==> src/rtl/rv32_data_bus_ctrl.sv <==
// rtl/rv32_data_bus_ctrl.sv - data-side bus sequencer: decode, single-target request, response pulse
module rv32_data_bus_ctrl #(
    parameter int          NUM_MMIO         = 2,
    parameter logic [31:0] MEM_BASE         = 32'h0000_0000,
    parameter logic [31:0] MMIO_BASE        = 32'h8000_0000,
    parameter int          MMIO_STRIDE_LOG2 = 12,
    parameter int          TIMEOUT          = 255
) (
    input  logic                     clk,
    input  logic                     resetn,
    input  logic                     core_req_valid,
    input  logic [31:0]              core_req_addr,
    input  logic                     core_req_we,
    input  logic [31:0]              core_req_wdata,
    input  logic [3:0]               core_req_wstrb,
    output logic                     core_req_ready,
    output logic                     core_resp_valid,
    output logic [31:0]              core_resp_data,
    output logic                     core_resp_err,
    output logic [31:0]              tgt_addr,
    output logic                     tgt_we,
    output logic [31:0]              tgt_wdata,
    output logic [3:0]               tgt_wstrb,
    output logic                     mem_req_valid,
    input  logic                     mem_done,
    input  logic [31:0]              mem_rdata,
    output logic [NUM_MMIO-1:0]      mmio_req_valid,
    input  logic [NUM_MMIO-1:0]      mmio_done,
    input  logic [NUM_MMIO-1:0][31:0] mmio_rdata,
    output logic                     spurious_done
);
    localparam int          IDXW     = (NUM_MMIO > 1) ? $clog2(NUM_MMIO) : 1;
    localparam logic [32:0] MMIO_END = {1'b0, MMIO_BASE} + (33'(NUM_MMIO) << MMIO_STRIDE_LOG2);
    localparam logic [15:0] CNT_LAST = 16'(TIMEOUT - 1);

    typedef enum logic [1:0] {S_IDLE, S_WAIT, S_RESP, S_ERR} state_t;

    state_t            state, state_nxt;
    logic              sel_mem;
    logic [IDXW-1:0]   sel_idx;
    logic [15:0]       cnt;
    logic              dec_mem, dec_mmio;
    logic [IDXW-1:0]   dec_idx;
    logic              sel_done;
    logic [31:0]       sel_rdata;
    logic              spurious_evt;

    // MEM is checked first so it wins when the two regions overlap
    always_comb begin
        dec_mem  = (core_req_addr[31:28] == MEM_BASE[31:28]);
        dec_mmio = ({1'b0, core_req_addr} >= {1'b0, MMIO_BASE}) && ({1'b0, core_req_addr} < MMIO_END);
        dec_idx  = IDXW'((core_req_addr - MMIO_BASE) >> MMIO_STRIDE_LOG2);
    end

    assign sel_done  = sel_mem ? mem_done : mmio_done[sel_idx];
    assign sel_rdata = sel_mem ? mem_rdata : mmio_rdata[sel_idx];

    // Any done not matched by a live request strobe is spurious
    assign spurious_evt = (mem_done && !mem_req_valid) || (|(mmio_done & ~mmio_req_valid));

    always_ff @(posedge clk) begin
        if (!resetn) begin
            state <= S_IDLE;
        end else begin
            state <= state_nxt;
        end
    end

    always_comb begin
        state_nxt       = state;
        core_req_ready  = 1'b0;
        core_resp_valid = 1'b0;
        core_resp_err   = 1'b0;
        core_resp_data  = 32'h0;
        mem_req_valid   = 1'b0;
        mmio_req_valid  = '0;
        case (state)
            S_IDLE: begin
                core_req_ready = 1'b1;
                if (core_req_valid) begin
                    state_nxt = (dec_mem || dec_mmio) ? S_WAIT : S_ERR;
                end
            end
            S_WAIT: begin
                mem_req_valid = sel_mem;
                for (int i = 0; i < NUM_MMIO; i++) begin
                    mmio_req_valid[i] = !sel_mem && (sel_idx == IDXW'(i));
                end
                if (sel_done) begin
                    state_nxt = S_RESP;
                end else if (cnt == CNT_LAST) begin
                    state_nxt = S_ERR;
                end
            end
            S_RESP: begin
                core_resp_valid = 1'b1;
                core_resp_data  = tgt_we ? 32'h0 : sel_rdata;
                state_nxt       = S_IDLE;
            end
            S_ERR: begin
                core_resp_valid = 1'b1;
                core_resp_err   = 1'b1;
                state_nxt       = S_IDLE;
            end
            default: state_nxt = S_IDLE;
        endcase
    end

    always_ff @(posedge clk) begin
        if (!resetn) begin
            tgt_addr      <= 32'h0;
            tgt_we        <= 1'b0;
            tgt_wdata     <= 32'h0;
            tgt_wstrb     <= 4'h0;
            sel_mem       <= 1'b0;
            sel_idx       <= '0;
            cnt           <= 16'h0;
            spurious_done <= 1'b0;
        end else begin
            if (state == S_IDLE && core_req_valid) begin
                tgt_addr  <= core_req_addr;
                tgt_we    <= core_req_we;
                tgt_wdata <= core_req_wdata;
                tgt_wstrb <= core_req_wstrb;
                sel_mem   <= dec_mem;
                sel_idx   <= dec_mem ? '0 : dec_idx;
                cnt       <= 16'h0;
            end else if (state == S_WAIT) begin
                cnt <= cnt + 16'd1;
            end
            if (spurious_evt) begin
                spurious_done <= 1'b1;
            end
        end
    end
endmodule
==> config.mk <==
export PLATFORM = ihp-sg13g2
export DESIGN_NAME = rv32_data_bus_ctrl
export DESIGN_NICKNAME = d
export VERILOG_FILES = /design/src/rtl/rv32_data_bus_ctrl.sv
export SDC_FILE = /design/constraint.sdc
export NUM_CORES = 1
export LEC_CHECK = 0
export BUFFER_PORTS_ARGS = -buffer_cell sg13g2_buf_2
export CORE_ASPECT_RATIO = 1.2
export CORE_MARGIN = 24
export CORE_UTILIZATION = 44
export DETAILED_ROUTE_END_ITERATION = 16
export HOLD_SLACK_MARGIN = 0.02
export PLACE_DENSITY = 0.79
export SYNTH_ARGS = -nofsm -noshare
export SYNTH_HDL_FRONTEND = slang
export SYNTH_SLANG_ARGS = --single-unit
==> constraint.sdc <==
create_clock -name clk -period 0.98 [get_ports clk]
set_input_delay 0.098 -clock clk [delete_from_list [all_inputs] [get_ports clk]]
set_output_delay 0.098 -clock clk [all_outputs]
set_load 0.01 [all_outputs]
### Word level (Yosys, flattened, before mapping)

Index checks and enable logic that the tools add are counted.

* divide/modulo/power cells: 0
* multipliers: 0
* bitwise logic cells: 4
* shifts and indexed selects: 0
* equality and inequality tests: 6
* magnitude comparators: 3
* add/sub/neg operators: 2
* mux-type cells: 19
* reduce and logical (&&, ||, !) cells: 15

Operators with widths (number)
* 2-to-1 mux 32 bit: 5
* greater-or-equal comparator 32 bit (second input constant): 1
* < comparator 32 bit (second input constant): 1
* adder 16 x 1 -> 16 bit (second input constant): 1
* == test 16 x 8 -> 1 bit (second input constant): 1
* subtractor 13 x 1 -> 13 bit (second input constant): 1
* 2-to-1 mux 2 bit: 5
* 2-to-1 mux 1 bit: 8
* one-hot mux 2 bit (3 select lines): 1
* OR reduction 2 bit: 3
* logical AND 1 bit: 5
* == test 2 bit (second input constant): 2
* logical NOT 4 bit: 1
* inequality test 3 bit (second input constant): 1
* AND 2 bit: 1
* == test 2 x 1 -> 1 bit (second input constant): 1
* logical NOT 1 bit: 2
* logical NOT 2 bit: 1
* logical OR 1 bit: 2
* < comparator 1 x 2 -> 1 bit (second input constant): 1
* inequality test 2 bit (second input constant): 1
* NOT 1 bit: 2
* NOT 2 bit: 1
* AND reduction 2 bit: 1

* bits of input ports: 171
* ROM bits: 0
* register bits after elaboration: 90
* output and inout bits: 108
* latch bits: 0
* memory bits (writable): 0
* memories kept: 0

### Longest topological paths before layout

Gate-level depths: netlist of run 1.

* word-level depth: 7
* gate-level depth with buffers: 7

### Worst setup path after synthesis of run 1

OpenSTA, ideal clock, no wires.

* path kind: reg2reg
* from: register state[1]
* to: register cnt[12]
* clock period less this slack: 1066 ps
* setup slack: -86 ps
* arrival: 942 ps
* required time: 857 ps
* cell stages (with the launch flop): 8
* cell sequence: dfrbpq_1 -> buf_8 -> nand3b_1 -> buf_4 -> or4_1 -> buf_4 -> or3_1 -> a21oi_1

* cells in the longest elaborated chain, start to end: 3
* elaborated cells between the ends (all ways): 4
* classes of those cells: eq/ne: 1; reduce/logical: 3

Ends and longest elaborated chain
* start: declaration: RTL line 38 `state_t state, state_nxt;`
* start signal: assignment: RTL line 65 `state <= state_nxt;`
* logical NOT 2 bit: RTL line 120 `if (state == S_IDLE && core_req_valid) begin`
* logical AND 1 bit: RTL line 120
* OR reduction 2 bit (no line)
* end signal: assignment: RTL line 129 `cnt <= cnt + 16'd1;`
* end: declaration: RTL line 41 `logic [15:0] cnt;`

Several ways; a longest one is shown, not always the timed one.
A chain may end at the register's enable or synchronous reset.

### Worst setup path in the final report of run 1

* from: register state[0]
* to: output port core_resp_data[11]

* cells in the longest elaborated chain, start to end: 2

Ends and longest elaborated chain
* == test 2 bit: RTL line 77 `case (state)`
* 2-to-1 mux 32 bit: RTL line 77
* end: declaration: RTL line 18 `output logic [31:0] core_resp_data,`

No other way between the ends.

==> flow_summary_export.csv, run 1 <==
group,metric,value,unit
sta,setup_ws,-0.336,ns
logic_synthesis,synthTopCellsByArea,"dfrbpq_1, a21oi_1, nand3_1, mux2_1, nand2_1",
drt,wirelength_metal2,18.5,mm
place,post-place-ws,-0.0485,ns
power,power.density,694,nW/um^2
sta,hold_viol,0,
die,ios,279,
clock_network,h-tree-depth,4,
global_routing,overflow,0,
finish,n_fill_cell,668,
drt,vias_per_cell,5.96,
run_status,status,"finished, violations left",
clock_network,tritoncts,"done",
clock_network,clock_latency,0.30,ns
clock_network,clk_pin_slew,0.03,ns
critical_path,path_common_cell,"buf_8",
sta,skew,0.00742,ns
critical_path,path_cells,"buf_1, buf_8, inv_4, nand3b_1, buf_8, buf_8, nor2_1, buf_2",
die,placeableCoreArea,20400,um^2
logic_synthesis,synth_largest_area_cell,"dfrbpq_1",
logic_synthesis,netlist.area_leader.share,0.481,
critical_path,critical-path-top-delay-family,"buffers and inverters",
clock_network,clock-sinks,90,
critical_path,worstSetupPathType,"reg -> out",
place,place_congestion,0.623,
critical_path,critical_path.slowest_cell,"dfrbpq_2",
finish,diodes,0,
critical_path,critPathBufInv,6,
finish,multi_input_area,4680,um^2
logic_synthesis,synth_warnings,1,
logic_synthesis,yosys_register_bits,90,
drt,wl_per_cell,32.9,um
finish,fin_nets,1300,
critical_path,max_stage_delay,0.19,ns
place,portBuffers,278,
sta,drv_slew,0,
sta,rsz0062_at_grt,"yes",
drt,wl,37.6,mm
drt,route.detailed.drc,0,
die,die_x,180,um
logic_synthesis,netlist_instances,593,
die,n_tap_cell,0,
critical_path,crit_required,0.88,ns
drt,detail-route-antenna-nets,0,
finish,design_area,16400,um^2
drt,wl_metal3,15.5,mm
finish,post-route-util,0.806,
die,die_y,206,um
drt,highest_layer,"Metal5",
finish,regArea,4420,um^2
logic_synthesis,syn_area,9170,um^2
run,maxCapViolCount,0,
sta,worst_pin_slew,0.333,ns
logic_synthesis,yosysUniqueCellTypes,29,
die,die-area,37100,um^2
worst_hold_path,hold_path_class,"in -> reg",
finish,syn_to_final_growth,79.2,%
power,vdd_drop_max,0.0214,V
sta,period_needed,1.32,ns
global_routing,track_usage,0.112,
power,cellLeakagePower,440,nW
global_routing,grt_pass1_vias,6132,
power,total_power,11.4,mW
place,place_area,12900,um^2
logic_synthesis,seq_area_frac_synth,0.481,
finish,drive_gt1_frac,0.421,
critical_path,cp.arrival,1.22,ns
die,initial_utilization,0.450,
sta,setup_viol,126,
drt,wl_metal4,3.47,mm
logic_synthesis,avgSynthCellArea,15.5,um^2
clock_network,root_buffer,"buf_8",
critical_path,cp-end-kind,"output pin",
global_routing,grt_pass1_wl,45.9,mm
die,fp-row-count,41,
place,place_hpwl,23.6,mm
drt,drt-initial-drc-count,698,
logic_synthesis,ys.flop_type,"dfrbpq_1",
global_routing,antenna_found_initial,0,
sta,maxSlewHeadroom,0.867,
critical_path,worstSetupStartpointType,"register",
sta,min_period_over_period,1.34,
drt,num_vias,6808,
clock_network,numCtsBuffers,17,
critical_path,worst-path-max-fanout,7,
sta,drv_fanout,1,
drt,drtPass1Iterations,5,
clock_network,cts.path.max_buffers,2,
sta,max_freq,760,MHz
global_routing,grt_max_degree,17,
run_status,violations,"max-fanout violations, negative setup slack",
worst paths after layout:
check | start | to | slack, ns | cells after the start
worst max-delay path | state[0] | core_resp_data[11] | -0.34 | 8
worst min-delay path | core_req_addr[31] | state[1] | 0.02 | 3
worst max register to register | state[0] | cnt[15] | -0.33 | 7
worst min register to register | tgt_wdata[2] | tgt_wdata[2] | 0.29 | 2
logic make-up after synthesis:
logic type	synth area share
simple gates	0.253
mux	0.0713
buf+inv	0.0572
flops	0.481
xor+xnor	0.0143
other cells	0.000792
compound gates	0.123
stage by stage:
step	hold slack, ns	setup TNS (ns)	std cells
2_1_floorplan	0.185	-0.202	682
3_3_place_gp	0.271	0	1014
3_5_place_dp	0.274	-0.182	1015
4_1_cts	0.0212	-7.47	1128
5_1_grt	0.0444	-27.58	1142
6_report	0.0245	-22.08	1142
cells in the mapped netlist (all sizes together) (3+ instances only):
master and number:
buf 54, o21ai 38, xnor2 7, nor4 9
nor3 6, and2 5, a21o 3, a21oi 80
nand3 74, nand2b 34, dfrbpq 90, mux2 36
nor2 45, nand4 4, nand3b 4, nand2 78
or3 5, inv 11
cell usage in the layout, fill, tap and decap left out, types with 4 or more instances in the layout:
cell type / n
buf_4: 4
o21ai_1: 38
nand2_2: 37
a21oi_2: 34
buf_8: 41
mux2_1: 36
nor3_2: 5
dlygate4sd3_1: 68
buf_2: 302
nand2_1: 41
nor2_1: 25
nand3b_1: 4
nand4_1: 4
dfrbpq_2: 4
tiehi: 90
or3_1: 5
a21oi_1: 46
buf_16: 27
and2_1: 5
dfrbpq_1: 86
nor4_2: 4
nor2_2: 20
nand2b_1: 34
nand3_1: 74
buf_1: 66
nor4_1: 5
inv_1: 16
xnor2_1: 7
metal layers:
metal,track usage,up-vias
Metal2,0.283,3221
Metal4,0.0124,19
Metal3,0.167,465
Metal5,0.0000970,-
Metal1,-,3103
power by group:
group	total, mW	switching [mW]	internal, mW
clock	3.82	1.25	2.56
sequential	5.32	0.0915	5.23
combinational	2.25	0.993	1.26
state kept, by name, summed over array words and instances (netlist names):
signal,flops
sel_idx,1
spurious_done,1
tgt_addr,32
cnt,16
tgt_wstrb,4
tgt_wdata,32
state,2
tgt_we,1
sel_mem,1
worst register-to-register path, stage delays in order, from the launching register on:
cell and delay [ns]:
dfrbpq_2 0.20, buf_8 0.08, buf_8 0.06, nand3b_1 0.13
buf_2 0.15, nor4_2 0.20, nand3_1 0.19, mux2_1 0.19
layout make-up:
class | count | area share
clock inverters | 6 | 0.00199
clock buffers | 26 | 0.0496
flip-flops and latches | 90 | 0.269
tie cells | 90 | 0.0398
inverters | 11 | 0.00398
multi-input cells | 437 | 0.285
repair buffers | 482 | 0.351
what timing repair did:
item	4_1_cts	5_1_grt
setup buffers	13	15
gates resized for setup	79	139
setup endpoints to repair	63	117
hold buffers	68	0
endpoints found under the hold margin	68	0
pin swaps	13	71
(Power assumes the default switching activity.)
==> run 2: changes to the inputs <==
--- a/config.mk
+++ b/config.mk
@@ -8,10 +8,9 @@
 export BUFFER_PORTS_ARGS = -buffer_cell sg13g2_buf_2
 export CORE_ASPECT_RATIO = 1.2
 export CORE_MARGIN = 24
-export CORE_UTILIZATION = 44
+export CORE_UTILIZATION = 30
 export DETAILED_ROUTE_END_ITERATION = 16
 export HOLD_SLACK_MARGIN = 0.02
-export PLACE_DENSITY = 0.79
 export SYNTH_ARGS = -nofsm -noshare
 export SYNTH_HDL_FRONTEND = slang
 export SYNTH_SLANG_ARGS = --single-unit
==> flow_summary_export.csv, run 2 (same netlist as run 1, synthesis figures left out) <==
group,metric,value,unit
sta,hold_viol,0,
sta,worst_pin_slew,0.245,ns
power,pwr-share-seq,0.466,
place,portBuffers,278,
finish,diodes,0,
drt,drtPass1Iterations,4,
power,p_sw_frac,0.199,
power,power.density,673,nW/um^2
power,switchingPower,2.27,mW
critical_path,crit_required,0.88,ns
critical_path,worstSetupStartpointType,"register",
drt,wl,32.4,mm
global_routing,track_usage,0.0791,
clock_network,clock_latency,0.30,ns
sta,maxSlewHeadroom,0.902,
clock_network,tritoncts,"done",
finish,n_fill_cell,1578,
worst_hold_path,hold_path_class,"in -> reg",
global_routing,grt_pass1_vias,6012,
sta,setup_ws,-0.246,ns
clock_network,clock-sinks,90,
power,cellLeakagePower,990,nW
global_routing,overflow,0,
clock_network,cts.path.max_buffers,2,
sta,drv_slew,0,
sta,setup_viol,125,
run_status,violations,"max-fanout violations, negative setup slack",
finish,design_area,17000,um^2
place,place_hpwl,24.3,mm
global_routing,grt_pass1_wl,44.2,mm
place,place_area,12900,um^2
die,die_x,208,um
finish,fin_nets,1314,
clock_network,root_buffer,"buf_8",
sta,hold_slack,0.0419,ns
clock_network,h-tree-depth,4,
clock_network,numCtsBuffers,17,
drt,route.detailed.drc,0,
drt,drt-initial-drc-count,376,
power,p_clk_frac,0.333,
critical_path,cp.arrival,1.13,ns
run,maxCapViolCount,0,
finish,final_common_cell,"buf_2",
die,n_tap_cell,0,
critical_path,r2r_start,"state[0]",
sta,period_needed,1.23,ns
die,ios,279,
sta,skew,0.00451,ns
sta,min_period_over_period,1.25,
place,place_congestion,0.633,
power,vdd_drop_max,0.0122,V
sta,drv_fanout,1,
finish,drive_gt1_frac,0.456,
finish,reg_top3,"tgt_addr x32, tgt_wdata x32, cnt x16",
critical_path,cp-end-kind,"output pin",
die,die-area,49700,um^2
die,die_y,239,um
worst_hold_path,holdCritStartpoint,"mmio_done[1]",
drt,num_vias,6097,
die,fp-row-count,50,
clock_network,clk_pin_slew,0.03,ns
global_routing,grt_max_degree,17,
drt,wl_per_cell,28.0,um
die,initial_utilization,0.304,
drt,vias_per_cell,5.27,
sta,rsz0062_at_grt,"yes",
power,power_frac_comb,0.201,
critical_path,crit_start,"sel_idx",
die,placeableCoreArea,30100,um^2
sta,max_freq,816,MHz
run_status,status,"finished, violations left",
sta,fin_tns_setup,-17.95,ns
finish,mostFrequentLayoutCells,"buf_2, tiehi, dfrbpq_1",
finish,syn_to_final_growth,84.9,%
critical_path,worstSetupPathType,"reg -> out",
drt,detail-route-antenna-nets,0,
critical_path,worst-path-max-fanout,4,
global_routing,antenna_found_initial,0,
power,power.internal,9.14,mW
run 2: changes by cell type in the layout (fill, tap and decap cells not counted), sizes merged:
cell         change
buf             +12
dlygate4sd3      +2
run 2: per-layer routing:
layer,track usage,routed length (um),part of all wire
Metal2,0.196,17000,0.53
Metal3,0.125,14200,0.44
Metal4,0.00262,1120,0.035
Metal5,0,0,0
run 2: stage by stage:
| stage | utilization | instances | setup WS, ns | power [mW] |
|---|---|---|---|---|
| detailed placement | 0.429 | 1017 | -0.0631 | 6.76 |
| floorplan | - | 682 | -0.0571 | 6.01 |
| finish | 0.563 | 1156 | -0.246 | 11.4 |
| global placement | 0.429 | 1017 | -0.0343 | 6.74 |
| CTS | 0.505 | 1128 | -0.225 | 10.8 |
| global route | 0.563 | 1156 | -0.310 | 11.8 |
run 2: layout make-up:
| class | instances | area (um^2) | share of cell area |
|---|---|---|---|
| Timing Repair Buffer | 496 | 6100 | 0.360 |
| Clock buffer | 26 | 815 | 0.0481 |
| Sequential cell | 90 | 4420 | 0.261 |
| Clock inverter | 6 | 32.7 | 0.00193 |
| Inverter | 11 | 68.9 | 0.00407 |
| Multi-Input combinational cell | 437 | 4860 | 0.287 |
| Tie cell | 90 | 653 | 0.0385 |
run 2: worst paths after layout:
path                         to  slack (ns)  cells past startpoint
min reg2reg        tgt_addr[26]        0.29                      2
min               spurious_done        0.04                      4
max reg2reg              cnt[5]       -0.20                      9
max          core_resp_data[31]       -0.25                      6
run 2: critical path: stages, from the launching register on:
cell and delay, ns:
dfrbpq_2 0.22, buf_8 0.10, buf_8 0.07, mux2_1 0.15, o21ai_1 0.13, nor2_2 0.07
buf_2 0.09
run 2: what timing repair did:
item,4_1_cts,5_1_grt
endpoints found under the hold margin,70,0
pin swaps,15,111
hold buffers,70,0
setup buffers,9,29
setup endpoints to repair,89,122
resized for setup,34,230
run 2: power groups by stage:
stage	Combinational, mW	Clock, mW	Sequential [mW]
after floorplan	0.642	0	5.37
after global placement	1.41	0	5.34
after detailed placement	1.42	0	5.34
after CTS	1.66	3.87	5.30
after global routing	2.43	4.02	5.33
final	2.29	3.80	5.32
==> run 3: changes to the inputs <==
==> constraint.sdc (replaced) <==
create_clock -name clk -period 0.98 [get_ports clk]
set_input_delay 0.098 -clock clk [delete_from_list [all_inputs] [get_ports clk]]
set_output_delay 0.098 -clock clk [all_outputs]
set_load 0.05 [all_outputs]
==> flow_summary_export.csv, run 3 (same netlist as run 1, synthesis figures left out) <==
group,metric,value,unit
critical_path,path_common_cell,"buf_8",
critical_path,critical_path.slowest_cell,"dfrbpq_2",
finish,syn_to_final_growth,94.3,%
place,place_congestion,0.617,
clock_network,tritoncts,"done",
finish,reg_top3,"tgt_addr x32, tgt_wdata x32, cnt x16",
global_routing,grt_max_degree,17,
die,placeableCoreArea,30100,um^2
critical_path,worstSetupPathType,"reg -> out",
critical_path,worstSetupStartpointType,"register",
sta,rsz0062_at_grt,"yes",
die,die_x,208,um
finish,drive_gt1_frac,0.480,
sta,skew,0.00395,ns
clock_network,clk_pin_slew,0.03,ns
power,total_power,12.1,mW
sta,setup_ws,-0.304,ns
power,vdd_drop_max,0.0290,V
run,maxCapViolCount,0,
sta,setup_viol,125,
place,portBuffers,278,
finish,n_fill_cell,1478,
sta,min_period_over_period,1.31,
clock_network,root_buffer,"buf_8",
run_status,status,"finished, violations left",
global_routing,grt_pass1_wl,47.1,mm
power,cellLeakagePower,975,nW
sta,max_freq,779,MHz
sta,hold_viol,0,
drt,vias_per_cell,5.33,
sta,drv_slew,0,
sta,drv_fanout,1,
drt,detail-route-antenna-nets,0,
critical_path,cp-end-kind,"output pin",
global_routing,track_usage,0.0850,
drt,route.detailed.drc,0,
place,post-place-ws,-0.170,ns
critical_path,max_stage_delay,0.19,ns
drt,wl_per_cell,29.7,um
worst_hold_path,hold_path_class,"in -> reg",
drt,drt-initial-drc-count,395,
finish,final_common_cell,"buf_2",
die,die-area,49700,um^2
die,die_y,239,um
critical_path,path_cells,"buf_8, buf_2, mux2_1, o21ai_1, nor2_2, buf_8",
global_routing,grt_pass1_vias,6179,
finish,mostFrequentLayoutCells,"buf_2, tiehi, dfrbpq_1",
clock_network,h-tree-depth,4,
drt,wl,34.1,mm
clock_network,clock_latency,0.30,ns
clock_network,clock-sinks,90,
critical_path,crit_required,0.88,ns
clock_network,numCtsBuffers,17,
power,power.density,681,nW/um^2
place,place_hpwl,24.7,mm
critical_path,cp.arrival,1.19,ns
drt,drtPass1Iterations,4,
sta,period_needed,1.28,ns
sta,worst_pin_slew,0.287,ns
global_routing,overflow,0,
finish,fin_nets,1309,
critical_path,worst-path-max-fanout,7,
clock_network,cts.path.max_buffers,2,
drt,num_vias,6140,
run_status,violations,"max-fanout violations, negative setup slack",
die,ios,279,
global_routing,antenna_found_initial,0,
sta,maxSlewHeadroom,0.885,
finish,diodes,0,
sta,fin_tns_setup,-19.17,ns
die,n_tap_cell,0,
die,initial_utilization,0.304,
die,fp-row-count,50,
run 3: worst max-delay path: cells and delay by family, from the launching register on:
kind / cells / cell delay (ns)
buffers and inverters: 3 / 0.28
flip-flops: 1 / 0.19
multiplexers: 1 / 0.19
AO/OA/AOI/OAI: 1 / 0.15
AND/OR/NAND/NOR: 1 / 0.07
run 3: path summary, 6_finish.rpt:
kind | slack (ns) | depth (start not counted) | startpoint | to
hold reg to reg | 0.29 | 2 | tgt_wdata[10] | tgt_wdata[10]
setup / recovery | -0.30 | 6 | sel_idx | core_resp_data[4]
setup reg to reg | -0.19 | 8 | state[0] | cnt[9]
hold / removal | 0.08 | 4 | mmio_done[1] | spurious_done
run 3: routing by layer:
metal,wire (um),part of all wire,vias up,GRT usage
Metal2,18000,0.53,2842,0.214
Metal5,14,0.00041,-,0
Metal3,14800,0.43,166,0.131
Metal1,-,-,3130,-
Metal4,1290,0.038,2,0.00314
run 3: what timing repair did:
| item | CTS | global route |
|---|---|---|
| hold endpoints to repair | 72 | 0 |
| hold buffers | 72 | 0 |
| pin swaps | 42 | 96 |
| setup endpoints to repair | 119 | 121 |
| resized for setup | 149 | 198 |
| setup buffers | 15 | 23 |
run 3: stage by stage:
stage | std cells | utilization | hold slack [ns] | area (um^2)
6_report | 1151 | 0.591 | 0.0841 | 17800
5_1_grt | 1151 | 0.591 | 0.0792 | 17800
4_1_cts | 1136 | 0.545 | 0.0486 | 16400
3_5_place_dp | 1017 | 0.436 | 0.273 | 13100
3_3_place_gp | 1015 | 0.436 | 0.271 | 13100
2_1_floorplan | 682 | - | 0.185 | 10000
run 3: where the power goes:
part / internal, mW / total [mW] / switching (mW)
sequential: 5.23 / 5.32 / 0.0904
clock: 2.57 / 3.79 / 1.23
combinational: 1.60 / 3.02 / 1.42
total: 9.39 / 12.1 / 2.73
run 3: final cells by class:
class / count / area, um^2 / area share
timing repair buffer: 491 / 6900 / 0.387
multi-input combinational: 437 / 4920 / 0.276
sequential: 90 / 4420 / 0.248
clock buffer: 26 / 815 / 0.0457
tie: 90 / 653 / 0.0367
inverter: 11 / 72.6 / 0.00407
clock inverter: 6 / 32.7 / 0.00183
